### src/rtl/sc_rr_crossbar_arbiter.sv
// Two-master / two-slave crossbar arbiter: routes each master to the slave picked by
// one address bit, round-robins same-slave conflicts, and holds the path until acked.
module sc_rr_crossbar_arbiter #(
  parameter int unsigned SEL_BIT = 31,
  parameter int unsigned TIMEOUT = 255
) (
  input  logic        i_clk,
  input  logic        i_rst,
  input  logic        i_req_ms_0,
  input  logic        i_req_ms_1,
  input  logic [31:0] i_addr_ms_0,
  input  logic [31:0] i_addr_ms_1,
  input  logic        i_ack_sl_0,
  input  logic        i_ack_sl_1,
  output logic        o_cross_connect,
  output logic        o_sl_0_connect,
  output logic        o_sl_1_connect,
  output logic        o_grant_ms_0,
  output logic        o_grant_ms_1,
  output logic        o_busy,
  output logic        o_timeout
);

  typedef enum logic {ST_IDLE = 1'b0, ST_BUSY = 1'b1} state_e;

  localparam logic [15:0] TMO = 16'(TIMEOUT);

  state_e      state_q, state_d;
  logic        ptr_q, ptr_d;
  logic        cross_q, cross_d;
  logic [1:0]  conn_q, conn_d;
  logic [1:0]  grant_q, grant_d;
  logic [1:0]  pend_q, pend_d;
  logic        busy_q, busy_d;
  logic        tmo_q, tmo_d;
  logic [15:0] cnt_q, cnt_d;

  logic       t0, t1;
  logic [1:0] ack, pend_left;
  logic       unused_addr;

  assign t0  = i_addr_ms_0[SEL_BIT];
  assign t1  = i_addr_ms_1[SEL_BIT];
  assign ack = {i_ack_sl_1, i_ack_sl_0};
  assign unused_addr = ^{i_addr_ms_0, i_addr_ms_1};

  always_comb begin
    state_d   = state_q;
    ptr_d     = ptr_q;
    cross_d   = cross_q;
    conn_d    = conn_q;
    grant_d   = grant_q;
    pend_d    = pend_q;
    busy_d    = busy_q;
    tmo_d     = 1'b0;
    cnt_d     = cnt_q;
    // Acks only matter for slaves still owed one; stray acks fall out here.
    pend_left = pend_q & ~ack;
    case (state_q)
      ST_IDLE: begin
        conn_d  = '0;
        grant_d = '0;
        busy_d  = 1'b0;
        pend_d  = '0;
        if (i_req_ms_0 && i_req_ms_1 && (t0 != t1)) begin
          cross_d = t0;
          conn_d  = 2'b11;
          grant_d = 2'b11;
        end else if (i_req_ms_0 && (!i_req_ms_1 || !ptr_q)) begin
          cross_d    = t0;
          conn_d[t0] = 1'b1;
          grant_d    = 2'b01;
          if (i_req_ms_1) ptr_d = 1'b1;
        end else if (i_req_ms_1) begin
          cross_d    = ~t1;
          conn_d[t1] = 1'b1;
          grant_d    = 2'b10;
          if (i_req_ms_0) ptr_d = 1'b0;
        end
        if (grant_d != 2'b00) begin
          state_d = ST_BUSY;
          busy_d  = 1'b1;
          pend_d  = conn_d;
          cnt_d   = '0;
        end
      end
      ST_BUSY: begin
        cnt_d = cnt_q + 16'd1;
        // Completion wins over a watchdog expiry landing on the same edge.
        if (pend_left == 2'b00) begin
          state_d = ST_IDLE;
          conn_d  = '0;
          grant_d = '0;
          busy_d  = 1'b0;
          pend_d  = '0;
        end else if ((TIMEOUT != 0) && (cnt_d == TMO)) begin
          // Flags drop now; the empty pending set retires BUSY on the next edge.
          tmo_d  = 1'b1;
          pend_d = '0;
        end else begin
          pend_d = pend_left;
        end
      end
      default: state_d = ST_IDLE;
    endcase
  end

  always_ff @(posedge i_clk) begin
    if (i_rst) begin
      state_q <= ST_IDLE;
      ptr_q   <= 1'b0;
      cross_q <= 1'b0;
      conn_q  <= '0;
      grant_q <= '0;
      pend_q  <= '0;
      busy_q  <= 1'b0;
      tmo_q   <= 1'b0;
      cnt_q   <= '0;
    end else begin
      state_q <= state_d;
      ptr_q   <= ptr_d;
      cross_q <= cross_d;
      conn_q  <= conn_d;
      grant_q <= grant_d;
      pend_q  <= pend_d;
      busy_q  <= busy_d;
      tmo_q   <= tmo_d;
      cnt_q   <= cnt_d;
    end
  end

  assign o_cross_connect = cross_q;
  assign o_sl_0_connect  = conn_q[0];
  assign o_sl_1_connect  = conn_q[1];
  assign o_grant_ms_0    = grant_q[0];
  assign o_grant_ms_1    = grant_q[1];
  assign o_busy          = busy_q;
  assign o_timeout       = tmo_q;

endmodule

### config.mk
export PLATFORM = asap7
export DESIGN_NAME = sc_rr_crossbar_arbiter
export DESIGN_NICKNAME = d
export VERILOG_FILES = /design/src/rtl/sc_rr_crossbar_arbiter.sv
export SDC_FILE = /design/constraint.sdc
export NUM_CORES = 1
export LEC_CHECK = 0
export BUFFER_PORTS_ARGS = -buffer_cell BUFx2_ASAP7_75t_R
export CORE_AREA = 1 1 9 10
export CORNER = BC
export CTS_BUF_LIST = BUFx4_ASAP7_75t_R
export CTS_CLUSTER_SIZE = 14
export DETAILED_ROUTE_END_ITERATION = 12
export DIE_AREA = 0 0 10 11
export PLACE_DENSITY = 0.63
export SYNTH_ARGS = -nofsm -noshare
export SYNTH_HDL_FRONTEND = slang
export SYNTH_SLANG_ARGS = --single-unit
### constraint.sdc
# times in ps, capacitances in fF
create_clock -name i_clk -period 592 [get_ports i_clk]
set_clock_uncertainty 15 [all_clocks]
set_input_delay 118.4 -clock i_clk [delete_from_list [all_inputs] [get_ports i_clk]]
set_output_delay 118.4 -clock i_clk [all_outputs]
set_load 3 [all_outputs]
==> results.md, run 1 <==
* Core area at 70.73 µm²
* IO Port Bufs at 14
* Filler Cell Count at 340
* Hpwl dp at 255.7 µm
* Boundary Pins at 77
* Overall Global Routing Usage at 4.138%
* Most frequent cell after synthesis: DFFHQNx1
* Hold-fix buffers, CTS at 0
* CTS tree: built
* Setup crit start kind: flop
* Clock buffer depth at 2
* Skew-Pair Late Insertion Delay at 41 ps
* Design area at 23.43 µm²
* Seq pwr share at 58.1%
* Largest area contributor in the netlist: DFFHQNx1
* Inserted Diodes at 0
* Combinational Power Share at 15.0%
* Syn Std Cell Area at 20.57 µm²
* Total CTS buffers at 3
* Synth Instances at 163
* Final setup vio count at 0
* Status: complete, no violations
* Synth area leaders: DFFHQNx1 38%, OR3x1 6.4%, NAND2x1 4.7%
* Final min period at 282.1 ps
* Die Y at 11 µm
* Multi-input gate area at 11.33 µm²
* CP max stage delay at 55 ps
* Setup Fix Bufs, Post-CTS at 0
* Crit path DAT at 310 ps
* Post-synth top cells: 27 x DFFHQNx1, 21 x INVx1, 15 x OR3x1, 11 x NAND2x1, 9 x OA21x2
* Critical Path RT at 620 ps
* Wire length per cell at 1.440 µm
* Detailed Route WL at 347 µm
* Initial core utilization at 29.09%
* Internal power at 93.10 µW
* CTS sink count at 27
* Ys async rst share at 0%
* Final TNS setup at 0 ps
* PwrDens at 5465 nW/µm²
* Period Utilization, post-route at 47.66%
* Max frequency at 3544 MHz
* CTS clk-pin slew, worst paths at 20 ps
* LEAKAGE at 0.01322 µW
* Vias/cell at 5.855
* Drt drc at 0
* Hold Violations, Final at 0
* Clk network pwr share at 26.8%
* Synth Flop Type: DFFHQNx1
* Root Buffer: BUFx4
* Register area at 7.873 µm²
* CP Cell Sequence: OR4x1, OR5x1, OR5x1, XOR2x2, OR4x1, AO22x2
* Crit path max fanout at 7
* First-pass GRT wire length at 595 µm
* #FFs+latches synth at 27
* Share of layout cells above drive strength 1 at 29.71%
* Switching power at 34.93 µW
* ANT nets after route at 0
* HP Start: o_cross_connect$_SDFFE_PP0P_
* Slowest-stage cell, CP: DFFHQNx1
* Largest net degree at the start of global routing at 22
* Gp weighted congestion at 0.4841
* # nets final at 246
* Max cap viols at 0
* GR Overflow Total at 0
* Worst r2r src: cnt_q[0]$_SDFFE_PP0P_
* Sequential area share after synthesis at 38.27%
* DRT Pass-1 Iters at 4
* Via count at 1411
* Synth top area share at 38.27%
* Hold Path Class: reg -> reg
* H-tree Lvls at 1
* Syn Nets at 233
* Die Area at 110.0 µm²
* Synth Area per Inst at 0.1262 µm²
* Core Rows at 33
* P&R area growth vs syn at 13.89%
* Slew @ Worst Pin at 120.9 ps
* Maximum vdd drop at 1222 µV
* Unique masters post-synth at 25
* Rel. slew slack at 62.23%
* Unrepaired setup endpoints after global routing: no
* Post-CTS resize count at 0
* Switching Fraction at 27.28%
* Die width at 10 µm
* Final Slew Violations at 0
* DR iter-0 viols at 23
* Placed cell area at 23.07 µm²
* CP Launch Point: cnt_q[0]$_SDFFE_PP0P_
* Critical setup path kind: reg -> reg
* Vias in the first global route at 1394
* Synth warn at 1
* CP Capture Type: flop
-- logic make-up (layout without fill, tap and decap cells) --
group	count (synthesis)	in the layout	share of synthesized area, %
buf+inv	27	39	6.662
simple gates	62	62	27.43
compound gates	41	41	22.96
flops	27	27	38.27
xor+xnor	6	6	4.678
-- layer usage --
metal / wire [µm] / vias to the layer above / track usage (%)
M7: 0 / - / 0
M6: 0 / 0 / 0
M5: 8 / 0 / 1.448
M4: 24 / 11 / 1.490
M3: 175 / 50 / 8.413
M2: 139 / 758 / 8.734
M1: - / 592 / -
-- state kept, by name (all words and copies together), names as in the netlist --
name	flops
cnt_q	16
conn_q	2
grant_q	2
pend_q	2
o_busy	1
o_cross_connect	1
o_timeout	1
ptr_q	1
state_q	1
-- stage by stage --
step,utilization (%),hold WS [ps],power [µW],worst slack [ps],instances
floorplan,-,24.04,92.18,323.3,163
global placement,32.61,26.59,96.53,308.0,237
detailed placement,32.61,25.35,96.56,307.9,237
CTS,33.13,26.28,129.1,311.2,241
global route,33.13,28.60,131.7,302.9,241
finish,33.13,25.95,128.0,309.9,241
-- critical path: cells and delay by family (launching register included) --
kind	cells	cell delay, ps
simple gates	4	167
compound gates	1	23
flops	1	55
xor+xnor	1	22
-- cell usage in the layout (no fill, tap or decap), types with 3 or more instances in the layout --
master	Yosys	routed
AOI21x1	7	7
NOR2x1	8	8
AND3x1	5	5
NAND2x1	11	11
BUFx2	5	14
BUFx4	0	3
OR5x1	4	4
OAI21x1	3	3
DFFHQNx1	27	27
AO21x1	6	6
AND2x2	7	7
OA21x2	9	9
OR2x2	5	5
OR3x1	15	15
XOR2x2	4	4
AO32x1	4	4
OR4x1	7	7
OAI22x1	3	3
INVx1	21	21
OA211x2	4	4
-- layout make-up --
cell class	instances	area share, %
clock inverter	1	0.2489
sequential	27	33.60
clock buffer	3	1.307
tap	66	8.214
timing repair buffer	14	4.356
inverter	21	3.920
multi-input combinational	109	48.35
-- path summary, 6_finish.rpt --
check	end	slack (ps)	cells past startpoint
worst max register to register	pend_q[0]$_SDFF_PP0_	310	6
worst min-delay path	o_cross_connect$_SDFFE_PP0P_	26	1
worst min register to register	o_cross_connect$_SDFFE_PP0P_	26	1
worst max-delay path	pend_q[0]$_SDFF_PP0_	310	6
-- power by group through the flow --
stage | sequential, µW | clock (µW) | combinational, µW
after floorplan | 75.4 | 0 | 16.8
after global placement | 77.2 | 0 | 19.4
after detailed placement | 77.2 | 0 | 19.4
after CTS | 74.4 | 35.2 | 19.4
after global routing | 74.6 | 36.8 | 20.3
final | 74.4 | 34.4 | 19.3
Power figures use the tool's default switching activity.
==> inputs of run 2 (changes only) <==
==> constraint.sdc (replaced) <==
# times in ps, capacitances in fF
create_clock -name i_clk -period 280 [get_ports i_clk]
set_clock_uncertainty 15 [all_clocks]
set_input_delay 56 -clock i_clk [delete_from_list [all_inputs] [get_ports i_clk]]
set_output_delay 56 -clock i_clk [all_outputs]
set_load 3 [all_outputs]
==> results.md, run 2 (synthesized netlist as in run 1, its figures left out) <==
* Boundary Pins at 77 (unchanged)
* Rel. slew slack at 75.68% (was 62.23%)
* PwrDens at 11360 nW/µm² (was 5465 nW/µm²)
* Die Y at 11 µm (unchanged)
* H-tree Lvls at 1 (unchanged)
* Crit path DAT at 279 ps (was 310 ps)
* Share of layout cells above drive strength 1 at 32.04% (was 29.71%)
* Die width at 10 µm (unchanged)
* Inserted Diodes at 0 (unchanged)
* P&R area growth vs syn at 16.44% (was 13.89%)
* Skew-Pair Late Insertion Delay at 41 ps (about the same)
* Hold Path Class: in -> reg (was reg -> reg)
* GR Overflow Total at 0 (unchanged)
* Hold Violations, Final at 0 (unchanged)
* Initial core utilization at 29.09% (unchanged)
* Commonest non-fill, non-tap cell in the layout: DFFHQNx1 (unchanged)
* Filler Cell Count at 338 (was 340)
* Status: complete, no violations (unchanged)
* CP Capture Type: flop (unchanged)
* Switching Fraction at 27.18% (was 27.28%)
* Placed cell area at 23.59 µm² (was 23.07 µm²)
* Hold-fix buffers, CTS at 0 (unchanged)
* Root Buffer: BUFx4 (unchanged)
* Clock buffer depth at 2 (unchanged)
* CTS tree: built (unchanged)
* Vias/cell at 5.769 (was 5.855)
* IO Port Bufs at 14 (unchanged)
* Vias in the first global route at 1372 (was 1394)
* Total CTS buffers at 3 (unchanged)
* Max cap viols at 0 (unchanged)
* Core area at 70.73 µm² (unchanged)
* ANT nets after route at 0 (unchanged)
* Tot Pwr at 272.2 µW (was 128.0 µW)
* Top reg by flops: cnt_q (unchanged)
* Design area at 23.95 µm² (was 23.43 µm²)
* Post-CTS resize count at 0 (unchanged)
* Die Area at 110.0 µm² (unchanged)
* Via count at 1425 (was 1411)
* Switching power at 73.99 µW (was 34.93 µW)
* Max frequency at 3966 MHz (was 3544 MHz)
* Critical setup path kind: reg -> reg (unchanged)
* CTS clk-pin slew, worst paths at 22 ps (was 20 ps)
* Placed insts at 243 (was 237)
* First-pass GRT wire length at 588 µm (was 595 µm)
* DRT Pass-1 Iters at 2 (was 4)
* Clk network pwr share at 26.7% (was 26.8%)
* Final min period at 252.2 ps (was 282.1 ps)
* Unrepaired setup endpoints after global routing: no (unchanged)
* Gp weighted congestion at 0.4913 (was 0.4841)
* Combinational Power Share at 16.6% (was 15.0%)
* DR iter-0 viols at 16 (was 23)
* Core Rows at 33 (unchanged)
* Internal power at 198.2 µW (was 93.10 µW)
* Largest net degree at the start of global routing at 16 (was 22)
* Period Utilization, post-route at 90.06% (was 47.66%)
* Max reg flops at 16 (unchanged)
* Final setup vio count at 0 (unchanged)
* Hpwl dp at 263.7 µm (was 255.7 µm)
* Setup crit start kind: flop (unchanged)
* Most frequent cells in the layout: 27 x DFFHQNx1, 21 x INVx1, 15 x OR3x1, 14 x BUFx2, 11 x NAND2x1 (unchanged)
* Final TNS setup at 0 ps (unchanged)
* Detailed Route WL at 344 µm (was 347 µm)
* Seq pwr share at 56.7% (was 58.1%)
* Wire length per cell at 1.393 µm (was 1.440 µm)
* LEAKAGE at 0.01397 µW (was 0.01322 µW)
* Worst slack at placement at 26.10 ps (was 307.9 ps)
* Overall Global Routing Usage at 4.015% (was 4.138%)
* # nets final at 252 (was 246)
* Final worst slack at 27.84 ps (was 309.9 ps)
* Layout Cells excl Fill at 247 (was 241)
* CTS sink count at 27 (unchanged)
* Final Slew Violations at 0 (unchanged)
* Maximum vdd drop at 2194 µV (was 1222 µV)
* Setup Fix Bufs, Post-CTS at 0 (unchanged)
* Drt drc at 0 (unchanged)
* Crit path max fanout at 4 (was 7)
* Slew @ Worst Pin at 77.84 ps (was 120.9 ps)
* Critical Path RT at 307 ps (was 620 ps)
run 2: cell count changes in the layout (fill, tap and decap cells not counted):
cell / before / now
BUFx3: 0 / 6
run 2: final timing paths:
kind | startpoint | to | slack [ps] | cells after the start
worst max register to register | cnt_q[2]$_SDFFE_PP0P_ | pend_q[0]$_SDFF_PP0_ | 28 | 6
worst min-delay path | i_req_ms_1 | grant_q[1]$_SDFFE_PP0P_ | 19 | 2
worst max-delay path | cnt_q[2]$_SDFFE_PP0P_ | pend_q[0]$_SDFF_PP0_ | 28 | 6
worst min register to register | o_cross_connect$_SDFFE_PP0P_ | o_cross_connect$_SDFFE_PP0P_ | 26 | 1
run 2: layout make-up:
type / count / area (µm²) / area share, %
clock buffer: 3 / 0.3062 / 1.278
clock inverter: 1 / 0.05832 / 0.2435
inverter: 21 / 0.9185 / 3.834
multi-input combinational: 109 / 11.33 / 47.29
sequential: 27 / 7.873 / 32.87
tap: 66 / 1.925 / 8.034
timing repair buffer: 20 / 1.545 / 6.452
run 2: stage by stage:
| step | hold slack [ps] | utilization, % |
|---|---|---|
| global placement | 26.36 | 33.35 |
| CTS | 18.02 | 33.87 |
| floorplan | 24.04 | - |
| detailed placement | 25.12 | 33.35 |
| global route | 18.43 | 33.87 |
| finish | 18.59 | 33.87 |
run 2: worst max-delay path, cell delays in order (launching register included):
cell      delay [ps]
DFFHQNx1          47
OR4x1             32
OR5x1             42
OR5x1             36
XOR2x2            22
OR4x1             34
AO22x2            23
run 2: metal layers:
layer	vias up	routed length, µm	track usage, %
M7	-	0	0
M2	759	141	8.865
M6	0	0	0
M3	52	175	8.049
M1	604	-	-
M4	10	20	1.379
M5	0	6	1.181
run 2: power by group through the flow:
stage / combinational [µW] / sequential (µW) / clock (µW)
final: 45.3 / 154 / 72.6
after global routing: 47.7 / 155 / 76.2
after CTS: 45.8 / 154 / 73.9
after detailed placement: 45.6 / 160 / 0
after global placement: 45.7 / 160 / 0
after floorplan: 35.4 / 159 / 0
==> inputs of run 3 (changes only) <==
--- a/config.mk
+++ b/config.mk
@@ -6,6 +6,7 @@
 export NUM_CORES = 1
 export LEC_CHECK = 0
 export BUFFER_PORTS_ARGS = -buffer_cell BUFx2_ASAP7_75t_R
+export CAP_MARGIN = 20
 export CORE_AREA = 1 1 9 10
 export CORNER = BC
 export CTS_BUF_LIST = BUFx4_ASAP7_75t_R
@@ -13,6 +14,7 @@
 export DETAILED_ROUTE_END_ITERATION = 12
 export DIE_AREA = 0 0 10 11
 export PLACE_DENSITY = 0.63
+export RECOVER_POWER = 50
 export SYNTH_ARGS = -nofsm -noshare
 export SYNTH_HDL_FRONTEND = slang
 export SYNTH_SLANG_ARGS = --single-unit
==> results.md, run 3 (synthesized netlist as in run 1, its figures left out) <==
* Status: complete, no violations (unchanged)
* Wire length per cell at 1.393 µm (unchanged)
* Cells on worst reg2reg path at 6 (unchanged)
* Hold-fix buffers, CTS at 0 (unchanged)
* Period Utilization, post-route at 90.06% (about the same)
* Most frequent cells in the layout: 27 x DFFHQNx1, 21 x INVx1, 16 x BUFx2, 15 x OR3x1, 11 x NAND2x1 (was 27 x DFFHQNx1, 21 x INVx1, 15 x OR3x1, 14 x BUFx2, 11 x NAND2x1)
* Max reg flops at 16 (unchanged)
* Gp weighted congestion at 0.4913 (unchanged)
* Max frequency at 3966 MHz (about the same)
* Critical setup path kind: reg -> reg (unchanged)
* Final setup vio count at 0 (unchanged)
* Hold Violations, Final at 0 (unchanged)
* Core Rows at 33 (unchanged)
* Clock buffer depth at 2 (unchanged)
* Largest net degree at the start of global routing at 16 (unchanged)
* Crit path max fanout at 4 (unchanged)
* CP max stage delay at 47 ps (about the same)
* Worst slack at placement at 26.10 ps (unchanged)
* Tot Pwr at 271.7 µW (was 272.2 µW)
* IO Port Bufs at 14 (unchanged)
* Final worst slack at 27.83 ps (was 27.84 ps)
* Die width at 10 µm (unchanged)
* WP buf/inv at 0 (unchanged)
* Setup crit start kind: flop (unchanged)
* Skew-Pair Late Insertion Delay at 41 ps (about the same)
* Die Area at 110.0 µm² (unchanged)
* Slowest-stage cell, CP: DFFHQNx1 (unchanged)
* H-tree Lvls at 1 (unchanged)
* Setup Fix Bufs, Post-CTS at 0 (unchanged)
* CTS clk-pin slew, worst paths at 22 ps (about the same)
* Rel. slew slack at 75.66% (was 75.68%)
* Hold Path Class: in -> reg (unchanged)
* Max cap viols at 0 (unchanged)
* CTS sink count at 27 (unchanged)
* Hpwl dp at 263.7 µm (unchanged)
* P&R area growth vs syn at 16.30% (was 16.44%)
* Root Buffer: BUFx4 (unchanged)
* Share of layout cells above drive strength 1 at 32.04% (unchanged)
* CP Cell Sequence: OR4x1, OR5x1, OR5x1, XOR2x2, OR4x1, AO22x2 (unchanged)
* LEAKAGE at 0.01392 µW (was 0.01397 µW)
* # nets final at 252 (unchanged)
* Final TNS setup at 0 ps (unchanged)
* Overall Global Routing Usage at 4.015% (unchanged)
* ANT nets after route at 0 (unchanged)
* Instance count on the critical path at 6 (unchanged)
* GR Overflow Total at 0 (unchanged)
* Detailed Route WL at 344 µm (unchanged)
* PwrDens at 11360 nW/µm² (about the same)
* Boundary Pins at 77 (unchanged)
* CP Capture Type: flop (unchanged)
* Hold Path Depth at 2 (unchanged)
* Vias in the first global route at 1372 (unchanged)
* Hold Slack at 18.59 ps (about the same)
* Inserted Diodes at 0 (unchanged)
* First-pass GRT wire length at 588 µm (unchanged)
* Vias/cell at 5.773 (was 5.769)
* Unrepaired setup endpoints after global routing: no (unchanged)
* DRT Pass-1 Iters at 2 (unchanged)
* Initial core utilization at 29.09% (unchanged)
* Via count at 1426 (was 1425)
* Final min period at 252.2 ps (about the same)
* Final Slew Violations at 0 (unchanged)
* CP top delay family: simple AND/OR/NAND/NOR gates (unchanged)
* Post-CTS resize count at 0 (unchanged)
* Total CTS buffers at 3 (unchanged)
* CTS tree: built (unchanged)
* Core area at 70.73 µm² (unchanged)
* Slew @ Worst Pin at 77.88 ps (was 77.84 ps)
* DR iter-0 viols at 16 (unchanged)
* Crit path DAT at 279 ps (about the same)
* Die Y at 11 µm (unchanged)
* Drt drc at 0 (unchanged)
* Top reg by flops: cnt_q (unchanged)
* Critical Path RT at 307 ps (about the same)
* Maximum vdd drop at 2192 µV (was 2194 µV)
* Commonest non-fill, non-tap cell in the layout: DFFHQNx1 (unchanged)
-- run 3: report_power, final --
group,internal (µW),switching (µW)
Sequential,151,3.61
Clock,27.2,45.4
Combinational,19.9,24.9
-- run 3: final cells by class --
class / instances / area, µm²
Timing Repair Buffer: 20 / 1.516
Clock inverter: 1 / 0.05832
Fill cell: 338 / 46.80
Multi-Input combinational cell: 109 / 11.33
Tap cell: 66 / 1.925
Sequential cell: 27 / 7.873
Clock buffer: 3 / 0.3062
Inverter: 21 / 0.9185
-- run 3: worst paths after layout --
| check | from | to | slack (ps) |
|---|---|---|---|
| max | cnt_q[2]$_SDFFE_PP0P_ | pend_q[0]$_SDFF_PP0_ | 28 |
| min | i_req_ms_1 | grant_q[1]$_SDFFE_PP0P_ | 19 |
| max reg2reg | cnt_q[2]$_SDFFE_PP0P_ | pend_q[0]$_SDFF_PP0_ | 28 |
| min reg2reg | o_cross_connect$_SDFFE_PP0P_ | o_cross_connect$_SDFFE_PP0P_ | 26 |
-- run 3: worst reg2reg max path, stage by stage, from the launching register on --
cell	delay [ps]
DFFHQNx1	47
OR4x1	32
OR5x1	42
OR5x1	37
XOR2x2	22
OR4x1	34
AO22x2	23
-- run 3: through the flow --
step	instances	cell area, µm²	utilization, %
CTS	247	23.95	33.87
detailed placement	243	23.59	33.35
floorplan	163	20.57	-
global placement	243	23.59	33.35
finish	247	23.93	33.83
global route	247	23.93	33.83
-- run 3: per-layer routing --
| layer | up-vias | global-route usage, % | wire, µm |
|---|---|---|---|
| M1 | 604 | - | - |
| M7 | - | 0 | 0 |
| M3 | 52 | 8.049 | 175 |
| M6 | 0 | 0 | 0 |
| M2 | 760 | 8.865 | 141 |
| M5 | 0 | 1.181 | 6 |
| M4 | 10 | 1.379 | 20 |
